## src/rtl/mem_burst_handshake.sv

```systemverilog
// Single-port memory behind command / write-beat / read-beat valid-ready channels,
// moving incrementing bursts of 1..2**LEN_WIDTH beats with a registered read stage.
module mem_burst_handshake #(
  parameter int WIDTH      = 16,
  parameter int DEPTH      = 64,
  parameter int ADDR_WIDTH = 6,
  parameter int LEN_WIDTH  = 3
) (
  input  logic                  clk_i,
  input  logic                  rst_i,
  input  logic                  cmd_valid_i,
  output logic                  cmd_ready_o,
  input  logic                  cmd_wr_i,
  input  logic [ADDR_WIDTH-1:0] cmd_addr_i,
  input  logic [LEN_WIDTH-1:0]  cmd_len_i,
  input  logic                  wvalid_i,
  output logic                  wready_o,
  input  logic [WIDTH-1:0]      wdata_i,
  output logic                  wdone_o,
  output logic                  rvalid_o,
  input  logic                  rready_i,
  output logic [WIDTH-1:0]      rdata_o,
  output logic                  rlast_o,
  output logic [1:0]            state_o
);

  // Handshake rule on every channel: a transfer happens on a rising edge where
  // valid and ready are both high; the sender holds its payload until then.

  typedef enum logic [1:0] {
    S_IDLE  = 2'd0,
    S_WRITE = 2'd1,
    S_READ  = 2'd2
  } state_t;

  state_t                state;
  logic [ADDR_WIDTH-1:0] cur_addr;
  logic [ADDR_WIDTH-1:0] addr_next;
  logic [LEN_WIDTH-1:0]  len_q;
  logic [LEN_WIDTH:0]    cnt;
  logic [WIDTH-1:0]      mem [DEPTH];
  logic                  r_issue;
  logic                  r_fire;
  logic                  w_fire;

  // Ready flags are masked by reset so nothing handshakes while rst_i is low.
  assign cmd_ready_o = rst_i && (state == S_IDLE);
  assign wready_o    = rst_i && (state == S_WRITE);
  assign state_o     = state;

  assign w_fire    = wvalid_i && wready_o;
  assign r_fire    = rvalid_o && rready_i;
  assign r_issue   = (state == S_READ) && (!rvalid_o || rready_i) &&
                     (cnt <= {1'b0, len_q});
  assign addr_next = (cur_addr == ADDR_WIDTH'(DEPTH - 1)) ? '0
                                                          : cur_addr + ADDR_WIDTH'(1);

  // Storage is never reset; beats already written survive an aborted burst.
  always_ff @(posedge clk_i) begin
    if (w_fire) begin
      mem[cur_addr] <= wdata_i;
    end
  end

  always_ff @(posedge clk_i) begin
    if (!rst_i) begin
      state    <= S_IDLE;
      cur_addr <= '0;
      len_q    <= '0;
      cnt      <= '0;
      rvalid_o <= 1'b0;
      rdata_o  <= '0;
      rlast_o  <= 1'b0;
      wdone_o  <= 1'b0;
    end else begin
      wdone_o <= 1'b0;
      case (state)
        S_IDLE: begin
          if (cmd_valid_i) begin
            cur_addr <= cmd_addr_i;
            len_q    <= cmd_len_i;
            cnt      <= '0;
            state    <= cmd_wr_i ? S_WRITE : S_READ;
          end
        end
        S_WRITE: begin
          if (wvalid_i) begin
            cur_addr <= addr_next;
            cnt      <= cnt + (LEN_WIDTH + 1)'(1);
            if (cnt[LEN_WIDTH-1:0] == len_q) begin
              state   <= S_IDLE;
              wdone_o <= 1'b1;
            end
          end
        end
        S_READ: begin
          // cnt counts beats issued into the output stage, not beats accepted.
          if (r_issue) begin
            rdata_o  <= mem[cur_addr];
            rvalid_o <= 1'b1;
            rlast_o  <= (cnt == {1'b0, len_q});
            cur_addr <= addr_next;
            cnt      <= cnt + (LEN_WIDTH + 1)'(1);
          end else if (r_fire) begin
            rvalid_o <= 1'b0;
            if (rlast_o) begin
              state <= S_IDLE;
            end
          end
        end
        default: state <= S_IDLE;
      endcase
    end
  end

endmodule

```

## config.mk

```make
export PLATFORM = ihp-sg13g2
export DESIGN_NAME = mem_burst_handshake
export DESIGN_NICKNAME = d
export VERILOG_FILES = /design/src/rtl/mem_burst_handshake.sv
export SDC_FILE = /design/constraint.sdc
export NUM_CORES = 1
export LEC_CHECK = 0
export BUFFER_PORTS_ARGS = -buffer_cell sg13g2_buf_4
export CAP_MARGIN = 20
export CELL_PAD_IN_SITES_DETAIL_PLACEMENT = 0
export CELL_PAD_IN_SITES_GLOBAL_PLACEMENT = 1
export CORE_UTILIZATION = 49
export DETAILED_ROUTE_END_ITERATION = 7
export GPL_ROUTABILITY_DRIVEN = 0
export PLACE_DENSITY = 0.87
export SYNTH_ARGS = -nofsm -noshare
export SYNTH_HDL_FRONTEND = slang
export SYNTH_SLANG_ARGS = --single-unit
export TNS_END_PERCENT = 5
```

## constraint.sdc

```tcl
create_clock -name clk_i -period 1.27 [get_ports clk_i]
set_clock_uncertainty 0.05 [all_clocks]
set_input_delay 0.127 -clock clk_i [delete_from_list [all_inputs] [get_ports clk_i]]
set_output_delay 0.127 -clock clk_i [all_outputs]
set_load 0.05 [all_outputs]
```

# Word level (Yosys, flattened, before mapping)
# Memory sizes are Yosys's and may differ from the RTL's. A register that Yosys moved wholly into a read port is not among the register bits.
# Cells that the tools add are included.
dict set report op_classes {
  muxes 22
  shifts 0
  n_bitwise 0
  n_lt_le_gt_ge 1
  add_sub_neg 2
  eq_ne 12
  div 0
  multipliers 0
  n_reduce_logical 18
}
# cell count
set op_table {}
lappend op_table {{6-bit 2-to-1 mux} 4}
lappend op_table {{6-bit case mux with 3 select lines} 1}
lappend op_table {{2-bit 2-to-1 mux} 7}
lappend op_table {{4-bit 2-to-1 mux} 3}
lappend op_table {{2-bit != test, second input constant} 6}
lappend op_table {{4-bit case mux with 3 select lines} 1}
lappend op_table {{6-bit by 1-bit adder with 6-bit output, second input constant} 1}
lappend op_table {{6-bit equality test, second input constant} 1}
lappend op_table {{1-bit logical AND} 6}
lappend op_table {{2-bit case mux with 3 select lines} 1}
lappend op_table {{2-bit AND reduction} 3}
lappend op_table {{6-bit AND reduction} 1}
lappend op_table {{1-bit 2-to-1 mux} 5}
lappend op_table {{4-bit by 1-bit adder with 4-bit output, second input constant} 1}
lappend op_table {{4-bit by 3-bit equality test with 1-bit output} 1}
lappend op_table {{4-bit by 3-bit <= comparator with 1-bit output} 1}
lappend op_table {{4-bit AND reduction} 1}
lappend op_table {{3-bit equality test} 1}
lappend op_table {{3-bit AND reduction} 1}
lappend op_table {{3-bit nonzero test} 1}
lappend op_table {{2-bit by 1-bit equality test with 1-bit output, second input constant} 1}
lappend op_table {{2-bit equality test, second input constant} 1}
lappend op_table {{1-bit logical NOT} 2}
lappend op_table {{2-bit logical NOT} 1}
lappend op_table {{3 further kinds} 3}
dict set report word_totals {
  register_bits 18
  wordCells 63
  in_bits 31
  mem_bits_rw 1024
  out_inout_bits 23
  latchBits 0
  n_memories 1
  romBits 0
}
# memory words word_bits read_ports rd_clocked_by_memory_dff wr line
set mem_list {}
lappend mem_list {mem 64 16 1 1 1 41} ;# logic [WIDTH-1:0] mem [DEPTH];

# Depth between registers and ports, before layout
# Gate-level depths: netlist of run 1.
dict set report logic_depth {
  depth_word 6
  ltp_mapped 11
  depth_no_buf 6
}

# Least setup slack after synthesis of run 1
# No wires, ideal clock.
dict set report synth_path {
  path_kind {register -> register}
  from {register state[0] (netlist: state_o[0])}
  to {memory mem[20][7]}
  path_buffers 5
  t_required_ns 1.102
  path_stages_with_launch 12
  t_arrival_ns 1.639
  setup_ns 0.118
  path_slack_ns -0.537
  synth_period_minus_slack_ns 1.807
  path_cell_list {dfrbpq_1 -> buf_16 -> inv_8 -> nor3_2 -> nand2_2 -> buf_8 -> nor4_2 -> buf_8 -> nand2_2 -> buf_8 -> buf_16 -> mux2_1}
}
dict set report synth_between {
  elab_chain_cells 5
}
# element line
set synth_lines {}
lappend synth_lines {{start, declared} 36} ;# state_t state;
lappend synth_lines {{start signal, assigned} 83} ;# state <= cmd_wr_i ? S_WRITE : S_READ;
lappend synth_lines {{2-bit by 1-bit equality test with 1-bit output} 48} ;# assign wready_o = rst_i && (state == S_WRITE);
lappend synth_lines {{1-bit logical AND} 48}
lappend synth_lines {{via wready_o} 17} ;# output logic wready_o,
lappend synth_lines {{1-bit logical AND} 51} ;# assign w_fire = wvalid_i && wready_o;
lappend synth_lines {{1-bit 2-to-1 mux} 60} ;# if (w_fire) begin
lappend synth_lines {{1-bit 2-to-1 mux (implied by the code)} 61} ;# mem[cur_addr] <= wdata_i;
lappend synth_lines {{end, declared} 41}
# The timed path passes the listed nets, and every way through them passes these cells.

==> results.toml, run 1 <==
[sta]
fmax_mhz = 546
fin_crit_sh = 1.44
holdWs_ns = 0.145
worst_pin_slew_ns = 0.394
worst_slack_ns = -0.561
finalHoldViolations = 0
finalCriticalPeriod_ns = 1.83
slew_headroom = 0.843
drv_fanout = 1
finalSetupViolations = 1053
finalMaxSlewViolations = 0
rsz0062_at_grt = "yes"

[power_and_ir_drop]
pwr_density_cell_nw_per_um2 = 755
leakage_uw = 5.53
ir_worst_vdd_v = 0.0199
total_power_uw = 90100

[cts]
path_clk_slew_ns = 0.03
cts_inserted_buffers = 182
clock_path_buffers = 4
root_buffer = "buf_16"
clk_latency_ns = 0.42
clkSinkCount = 1058
cts_tree = "done"
h-tree-depth = 5

[final_layout]
area_delta_synth_final_pct = 25.9
drive_gt1_frac = 0.177
fin_util = 0.625
fin_nets = 5707
antenna_cells = 0

[synthesis]
synth_top_area_frac = 0.547
synth_cell_types = 41
synthCells = 3718
ys_seq_elements = 1058
syn-cell-area_um2 = 94700
seq_area_frac_synth = 0.547
synth_area_leaders = "dfrbpq_1, mux2_1, mux4_1, buf_8, buf_16"
yosys_most_used_dff = "dfrbpq_1"
yosysWarnings = 1
synth.largest_area_cell = "dfrbpq_1"
synth_most_common_cell = "mux2_1"
syn_area_per_cell_um2 = 25.5
synthTopCellsByCount = "mux2_1, dfrbpq_1, a22oi_1"

[setup_path]
path_delay_family = "buffers and inverters"
crit_chain = "buf_16, buf_8, mux4_1, a22oi_1, buf_2, nand4_1, buf_4, nor4_2, a21oi_1"
critPathLaunchType = "flip-flop"
cp_data_arrival_time_ns = 2.06
crit_cells = 9
startpoint = "cur_addr[1]"
cp-end-kind = "flip-flop"
critPathBufInv = 4
crit_type = "reg2reg"
slowest_stage = "mux4_1"
crit_fanout = 8
cp_slowest_stage_delay_ns = 0.28
r2r_start = "cur_addr[1]"
cp.required_ns = 1.49
r2r.worst_path.cells = 9

[outcome]
violations = "fanout limit, setup timing"
status = "complete, but fails checks"

[floorplan]
core.rowCount = 115
dieArea_um2 = 225000
num_tap_cells = 0
die_h_um = 475
initial_core_util = 0.496
ios = 54
coreArea_um2 = 191000
dieWidth_um = 475

[detailed_routing]
drt_wl_total_um = 220000
drt-initial-drc-count = 2207
drc_errors = 0
drt_first_pass_iters = 5
ant_nets = 0
viasPerCell = 6.25
wl_per_cell_um = 38.7
vias = 35500

[job]
max_cap_viol_count = 0

[global_route]
antenna_found_initial = 2
grt_pass1_vias = 37300
grt_usage = 0.125
grt_pass1_wl_um = 316000
grt_start_max_net_pins = 17
grt.overflow.total = 0

[hold_path]
hold_path.class = "in2reg"
hp-start = "rready_i"
hold_depth = 6

[placement]
post-place-ws_ns = -0.747
portBuffers = 53
hpwl_um = 166000
per-stage QoR:
stage / cells / area [µm²] / setup TNS [ns]
2_1_floorplan: 4775 / 102000 / -356.94
3_3_place_gp: 5408 / 108000 / -343.18
3_5_place_dp: 5409 / 108000 / -348.81
4_1_cts: 5666 / 119000 / -339.36
5_1_grt: 5680 / 119000 / -441.31
6_report: 5680 / 119000 / -364.57
final cells by class:
type	count	area, µm²
Timing Repair Buffer	1160	16200
Sequential cell	1058	51800
Fill cell	8576	71700
Tie cell	1058	7680
Multi-Input combinational cell	2202	34900
Clock buffer	188	8530
Inverter	14	109
placed cells by master, fill, tap and decap left out, drive strengths merged:
cell / synthesis / routed
a22oi: 160 / 160
dlygate4sd3: 0 / 31
nand2: 115 / 115
buf: 443 / 1317
and3: 14 / 14
tiehi: 1 / 1058
nor3: 17 / 17
a21o: 19 / 19
or2: 8 / 8
nand4: 7 / 7
nand2b: 37 / 37
nor2b: 31 / 31
nor4: 13 / 13
mux4: 91 / 91
xnor2: 1 / 1
nor2: 80 / 80
or4: 3 / 3
a221oi: 84 / 84
nand3: 25 / 25
inv: 14 / 14
and4: 13 / 13
dfrbpq: 1058 / 1058
nand3b: 13 / 13
and2: 25 / 25
xor2: 3 / 3
or3: 7 / 7
mux2: 1203 / 1203
o21ai: 127 / 127
a21oi: 106 / 106
per-layer routing:
| metal | vias up | wire (µm) | GRT usage |
|---|---|---|---|
| Metal1 | 17400 | - | - |
| Metal2 | 17000 | 110000 | 0.293 |
| Metal3 | 1133 | 99700 | 0.207 |
| Metal4 | 17 | 9320 | 0.00475 |
| Metal5 | - | 498 | 0.000727 |
final timing paths:
check	to	slack, ns
setup reg to reg	rdata_o[8]	-0.56
setup / recovery	rdata_o[8]	-0.56
hold reg to reg	mem[49][11]	0.26
hold / removal	rlast_o	0.15
power by group:
group          internal [µW]  switching (µW)
combinational           5390            5350
sequential             46700             470
clock                  21500           10600
total                  73600           16400
flip-flops by register name (all words and copies together) (netlist names):
name / count
state_o: 2
wdone_o: 1
len_q: 3
rdata_o: 16
cur_addr: 6
rvalid_o: 1
rlast_o: 1
cnt: 4
mem: 1024
tightest hold or removal path, stage by stage:
cell,delay (ns)
buf_4,0.06
nand2b_1,0.08
nand3_1,0.08
buf_1,0.09
or2_1,0.07
a21oi_1,0.05
repair_timing:
item | 4_1_cts | 5_1_grt
hold endpoints to repair | 116 | 0
pin swaps | 102 | 49
setup buffers | 43 | 16
setup endpoints to repair | 1054 | 1056
resized for setup | 216 | 44
hold buffers | 31 | 0
kinds of logic (layout without fill, tap and decap cells):
family                    count (synthesis)  in the layout  synth area share
and+or+nand+nor                         408            408            0.0409
xor gates and xnor gates                  4              4          0.000613
AOI/OAI and AO/OA                       496            496            0.0561
DFF                                    1058           1058             0.547
other                                     1           1058         0.0000766
buffers and inverters                   457           1362            0.0881
muxes                                  1294           1294             0.267
Note: power is estimated with default switching activity, not from simulation.
==> run 2, diff against run 1 <==
Settings changed: PLACE_DENSITY 0.87 to not set, PLACE_DENSITY_LB_ADDON set to 0.1.
==> results.toml, run 2 (synthesis gave the netlist of run 1 again) <==
[outcome]
status = "complete, but fails checks"
violations = "fanout limit, setup timing"

[cts]
clock_path_buffers = 4
holdBufCountCts = 29
clk_latency_ns = 0.42
h-tree-depth = 5
cts_inserted_buffers = 182
root_buffer = "buf_16"
clkSinkCount = 1058
cts_tree = "done"
path_clk_slew_ns = 0.03

[floorplan]
dieArea_um2 = 225000
initial_core_util = 0.496
dieWidth_um = 475
die_h_um = 475
coreArea_um2 = 191000
core.rowCount = 115
num_tap_cells = 0
ios = 54

[global_route]
gr-usage-metal2 = 0.304
grt_pass1_wl_um = 326000
grt.overflow.total = 0
grt_start_max_net_pins = 17
metal3_usage = 0.226
busiest_layer = "Metal2"
grt_pass1_vias = 37100
grt_usage = 0.132
antenna_found_initial = 4
grtUsagemetal4 = 0.00197

[setup_path]
ff2ff_setup_slack_ns = -0.65
slowest_stage = "a221oi_1"
critPathLaunchType = "flip-flop"
crit_fanout = 6
r2r.worst_path.cells = 8
crit_cells = 8
cp.required_ns = 1.35
cp_data_arrival_time_ns = 2.00
path_delay_family = "compound AO/OA/AOI/OAI gates"
crit_chain = "buf_2, a221oi_1, nor4_2, buf_8, buf_8, or2_2, buf_4, a221oi_1"
cp_slowest_stage_delay_ns = 0.51
critPathBufInv = 4
r2r_end = "cur_addr[0]"
r2r_start = "len_q[2]"
cp-end-kind = "flip-flop"
crit_type = "reg2reg"

[power_and_ir_drop]
power_frac_comb = 0.128
pwr_density_cell_nw_per_um2 = 747
p_sw_uw = 16900
total_power_uw = 91000
leakage_uw = 5.39
internal_power_uw = 74100
ir_worst_vdd_v = 0.0234
p_seq_frac = 0.518
clkPwrFrac = 0.355
power.share.switching = 0.186

[sta]
fin_crit_sh = 1.52
fin_setup_tns_ns = -305.48
finalHoldViolations = 0
worst_slack_ns = -0.654
finalMaxSlewViolations = 0
slew_headroom = 0.755
finalSetupViolations = 1054
drv_fanout = 1
rsz0062_at_grt = "yes"
fmax_mhz = 520
finalCriticalPeriod_ns = 1.92
worst_pin_slew_ns = 0.614

[hold_path]
hold_path_end = "state_o[1]"
hold_depth = 6
hold_path.class = "in2reg"
hp-start = "wvalid_i"

[final_layout]
fin_cells = 5775
largest_reg_flops = 1024
most-common-layout-cells = "mux2_1, tiehi, dfrbpq_1"
drive_gt1_frac = 0.192
largest_register = "mem"
fin_nets = 5802
mostFrequentLayoutCell = "mux2_1"
largestRegisters = "mem x1024, rdata_o x16, cur_addr x6"
fillers = 8705
area_delta_synth_final_pct = 28.7
antenna_cells = 0

[detailed_routing]
drc_errors = 0
wl_per_cell_um = 40.2
vias = 34900
drt_wl_total_um = 232000
drt-initial-drc-count = 1937
drt_first_pass_iters = 5
ant_nets = 0
viasPerCell = 6.04

[placement]
dp_cells = 5462
portBuffers = 53
hpwl_um = 178000

[job]
max_cap_viol_count = 0
run 2: cell count changes in the layout (fill, tap and decap cells not counted), sizes merged:
cell	previous run	this run
buf	1317	1414
dlygate4sd3	31	29
run 2: tightest hold or removal path, cell delays in order:
cell,delay (ns)
buf_4,0.06
buf_1,0.07
nand2_1,0.05
o21ai_1,0.09
nand2_1,0.05
a21oi_1,0.03
run 2: through the flow:
stage               setup slack (ns)  cell area (µm²)   util  hold WS (ns)
global placement              -0.882           109000  0.571         0.256
finish                        -0.654           122000  0.638        0.0483
global route                  -0.780           122000  0.638       -0.0651
floorplan                     -0.406           102000      -         0.182
CTS                           -0.689           120000  0.629       -0.0606
detailed placement            -0.879           109000  0.571         0.258
run 2: area by class of cell:
type / count / area, µm² / share of cell area
inverters: 14 / 109 / 0.000893
repair buffers: 1255 / 18700 / 0.154
flip-flops and latches: 1058 / 51800 / 0.425
clock buffers: 188 / 8530 / 0.0700
multi-input cells: 2202 / 35000 / 0.287
tie cells: 1058 / 7680 / 0.0630
run 2: what timing repair did:
action	in CTS	in global routing
gates resized for setup	204	189
gates cloned	0	0
setup buffers	67	58
endpoints found under the hold margin	131	1
pin swaps	74	117
setup endpoints to repair	1053	1059
run 2: worst max path at each step:
stage                     start     endpoint  slack [ns]
global placement    cur_addr[0]   rdata_o[0]       -0.88
CTS                    len_q[2]  cur_addr[0]       -0.69
detailed placement  cur_addr[0]   rdata_o[0]       -0.88
global route           len_q[2]  cur_addr[0]       -0.78
finish                 len_q[2]  cur_addr[0]       -0.65
floorplan            state_o[0]   mem[20][7]       -0.41
run 2: power by group through the flow:
stage / Clock [µW] / Sequential, µW / Combinational [µW]
3_3_place_gp: 0 / 47500 / 10100
5_1_grt: 33500 / 47200 / 12300
2_1_floorplan: 0 / 47400 / 5680
3_5_place_dp: 0 / 47500 / 10100
4_1_cts: 32300 / 47100 / 10900
6_report: 32300 / 47100 / 11600
run 2: per-layer routing:
metal   routed length [µm]  up-vias  part of all wire
Metal5                 148        -           0.00064
Metal4                5830       12             0.025
Metal3              109000      707              0.47
Metal2              117000    16600              0.50
Metal1                   -    17500                 -
==> run 3, diff against run 2 <==
Settings changed: CORE_MARGIN set to 20.
==> results.toml, run 3 (synthesis gave the netlist of run 1 again) <==
[floorplan]
ios = 54
core.rowCount = 115
num_tap_cells = 0
initial_core_util = 0.496
dieArea_um2 = 230000
dieWidth_um = 480
coreArea_um2 = 191000
die_h_um = 480

[detailed_routing]
drc_errors = 0
vias = 34500
ant_nets = 0
drt-initial-drc-count = 1779
drt_wl_total_um = 231000
viasPerCell = 6.03
wl_per_cell_um = 40.3
drt_first_pass_iters = 5

[setup_path]
slowest_stage = "a221oi_1"
cp_data_arrival_time_ns = 2.20
r2r.worst_path.cells = 10
crit_chain = "buf_8, buf_2, inv_4, buf_8, buf_1, a221oi_1, a21o_1, a21oi_1, a221oi_1, a21oi_1"
cp_slowest_stage_delay_ns = 0.44
crit_fanout = 6
crit_type = "reg2reg"
cp-end-kind = "flip-flop"
critPathLaunchType = "flip-flop"
cp.required_ns = 1.48

[sta]
finalSetupViolations = 1052
finalCriticalPeriod_ns = 1.99
drv_fanout = 2
worst_slack_ns = -0.719
slew_headroom = 0.741
rsz0062_at_grt = "yes"
worst_pin_slew_ns = 0.649
fmax_mhz = 503
finalMaxSlewViolations = 0
finalHoldViolations = 0
fin_crit_sh = 1.57

[cts]
path_clk_slew_ns = 0.02
clkSinkCount = 1058
cts_tree = "done"
root_buffer = "buf_16"
clk_latency_ns = 0.42
h-tree-depth = 5
cts_inserted_buffers = 182
clock_path_buffers = 4

[outcome]
status = "complete, but fails checks"
violations = "fanout limit, setup timing"

[power_and_ir_drop]
total_power_uw = 90400
leakage_uw = 5.45
ir_worst_vdd_v = 0.0214
pwr_density_cell_nw_per_um2 = 753

[hold_path]
hold_path.class = "in2reg"
hold_depth = 3

[final_layout]
fillers = 8820
largestRegisters = "mem x1024, rdata_o x16, cur_addr x6"
drive_gt1_frac = 0.183
most-common-layout-cells = "mux2_1, tiehi, dfrbpq_1"
mostFrequentLayoutCell = "mux2_1"
area_delta_synth_final_pct = 26.7
largest_register = "mem"
fin_cells = 5721
fin_nets = 5742
largest_reg_flops = 1024

[global_route]
antenna_found_initial = 5
grt_usage = 0.128
grt_pass1_wl_um = 323000
grt_start_max_net_pins = 17
grt.overflow.total = 0
grt_pass1_vias = 37000

[placement]
dp_cells = 5440
hpwl_um = 177000
portBuffers = 53

[job]
max_cap_viol_count = 0
==> run 3: cell types whose count changed in the layout (fill, tap and decap cells not counted), moves of 6 or more <==
cell and delta:
buf_16 -26, a21oi_1 +16, a21oi_2 -16, buf_2 +12
buf_8 -19, buf_1 -24, antennanp +6
==> run 3: layout make-up <==
class	instances	area, µm²	share of cell area
diodes	6	32.7	0.000272
tie cells	1058	7680	0.0640
repair buffers	1195	17000	0.142
clock buffers	188	8530	0.0710
inverters	14	109	0.000907
multi-input cells	2202	34800	0.290
flip-flops and latches	1058	51800	0.432
==> run 3: report_power, final <==
group	switching [µW]	total (µW)	internal, µW
registers	451	47100	46700
logic	5510	11000	5500
clock network	10700	32300	21500
total	16700	90400	73700
==> run 3: critical path: cells and delay by family, from the launching register on <==
family	cells	cell delay [ns]
AOI/OAI and AO/OA	5	0.97
DFF	1	0.20
buffers and inverters	5	0.60
==> run 3: final timing paths <==
check	slack (ns)	startpoint	endpoint
worst max-delay path	-0.72	cur_addr[2]	rdata_o[5]
worst min-delay path	0.08	wdata_i[10]	mem[29][10]
worst max register to register	-0.72	cur_addr[2]	rdata_o[5]
worst min register to register	0.26	mem[20][13]	mem[20][13]
==> run 3: timing repair <==
| action | in CTS | in global routing |
|---|---|---|
| endpoints found under the setup margin | 1054 | 1055 |
| pin swaps | 65 | 81 |
| setup buffers | 25 | 36 |
| hold buffers | 29 | 0 |
| resized for setup | 144 | 145 |
| hold endpoints to repair | 115 | 0 |
==> run 3: per-layer routing <==
| metal | routed length (µm) | share of wire | track usage | vias up |
|---|---|---|---|---|
| Metal5 | 48 | 0.00021 | 0 | - |
| Metal4 | 6150 | 0.027 | 0.00263 | 6 |
| Metal3 | 110000 | 0.48 | 0.222 | 680 |
| Metal2 | 115000 | 0.50 | 0.293 | 16400 |
| Metal1 | - | - | - | 17500 |
==> run 3: per-stage QoR <==
stage	setup WS, ns	hold WS (ns)	setup TNS, ns	cell area, µm²	utilization
2_1_floorplan	-0.406	0.182	-356.94	102000	-
3_3_place_gp	-0.899	0.258	-403.44	108000	0.568
3_5_place_dp	-0.891	0.258	-415.88	108000	0.568
4_1_cts	-0.626	0.00818	-309.67	119000	0.621
5_1_grt	-0.694	0.0208	-365.01	120000	0.629
6_report	-0.719	0.0753	-269.48	120000	0.629
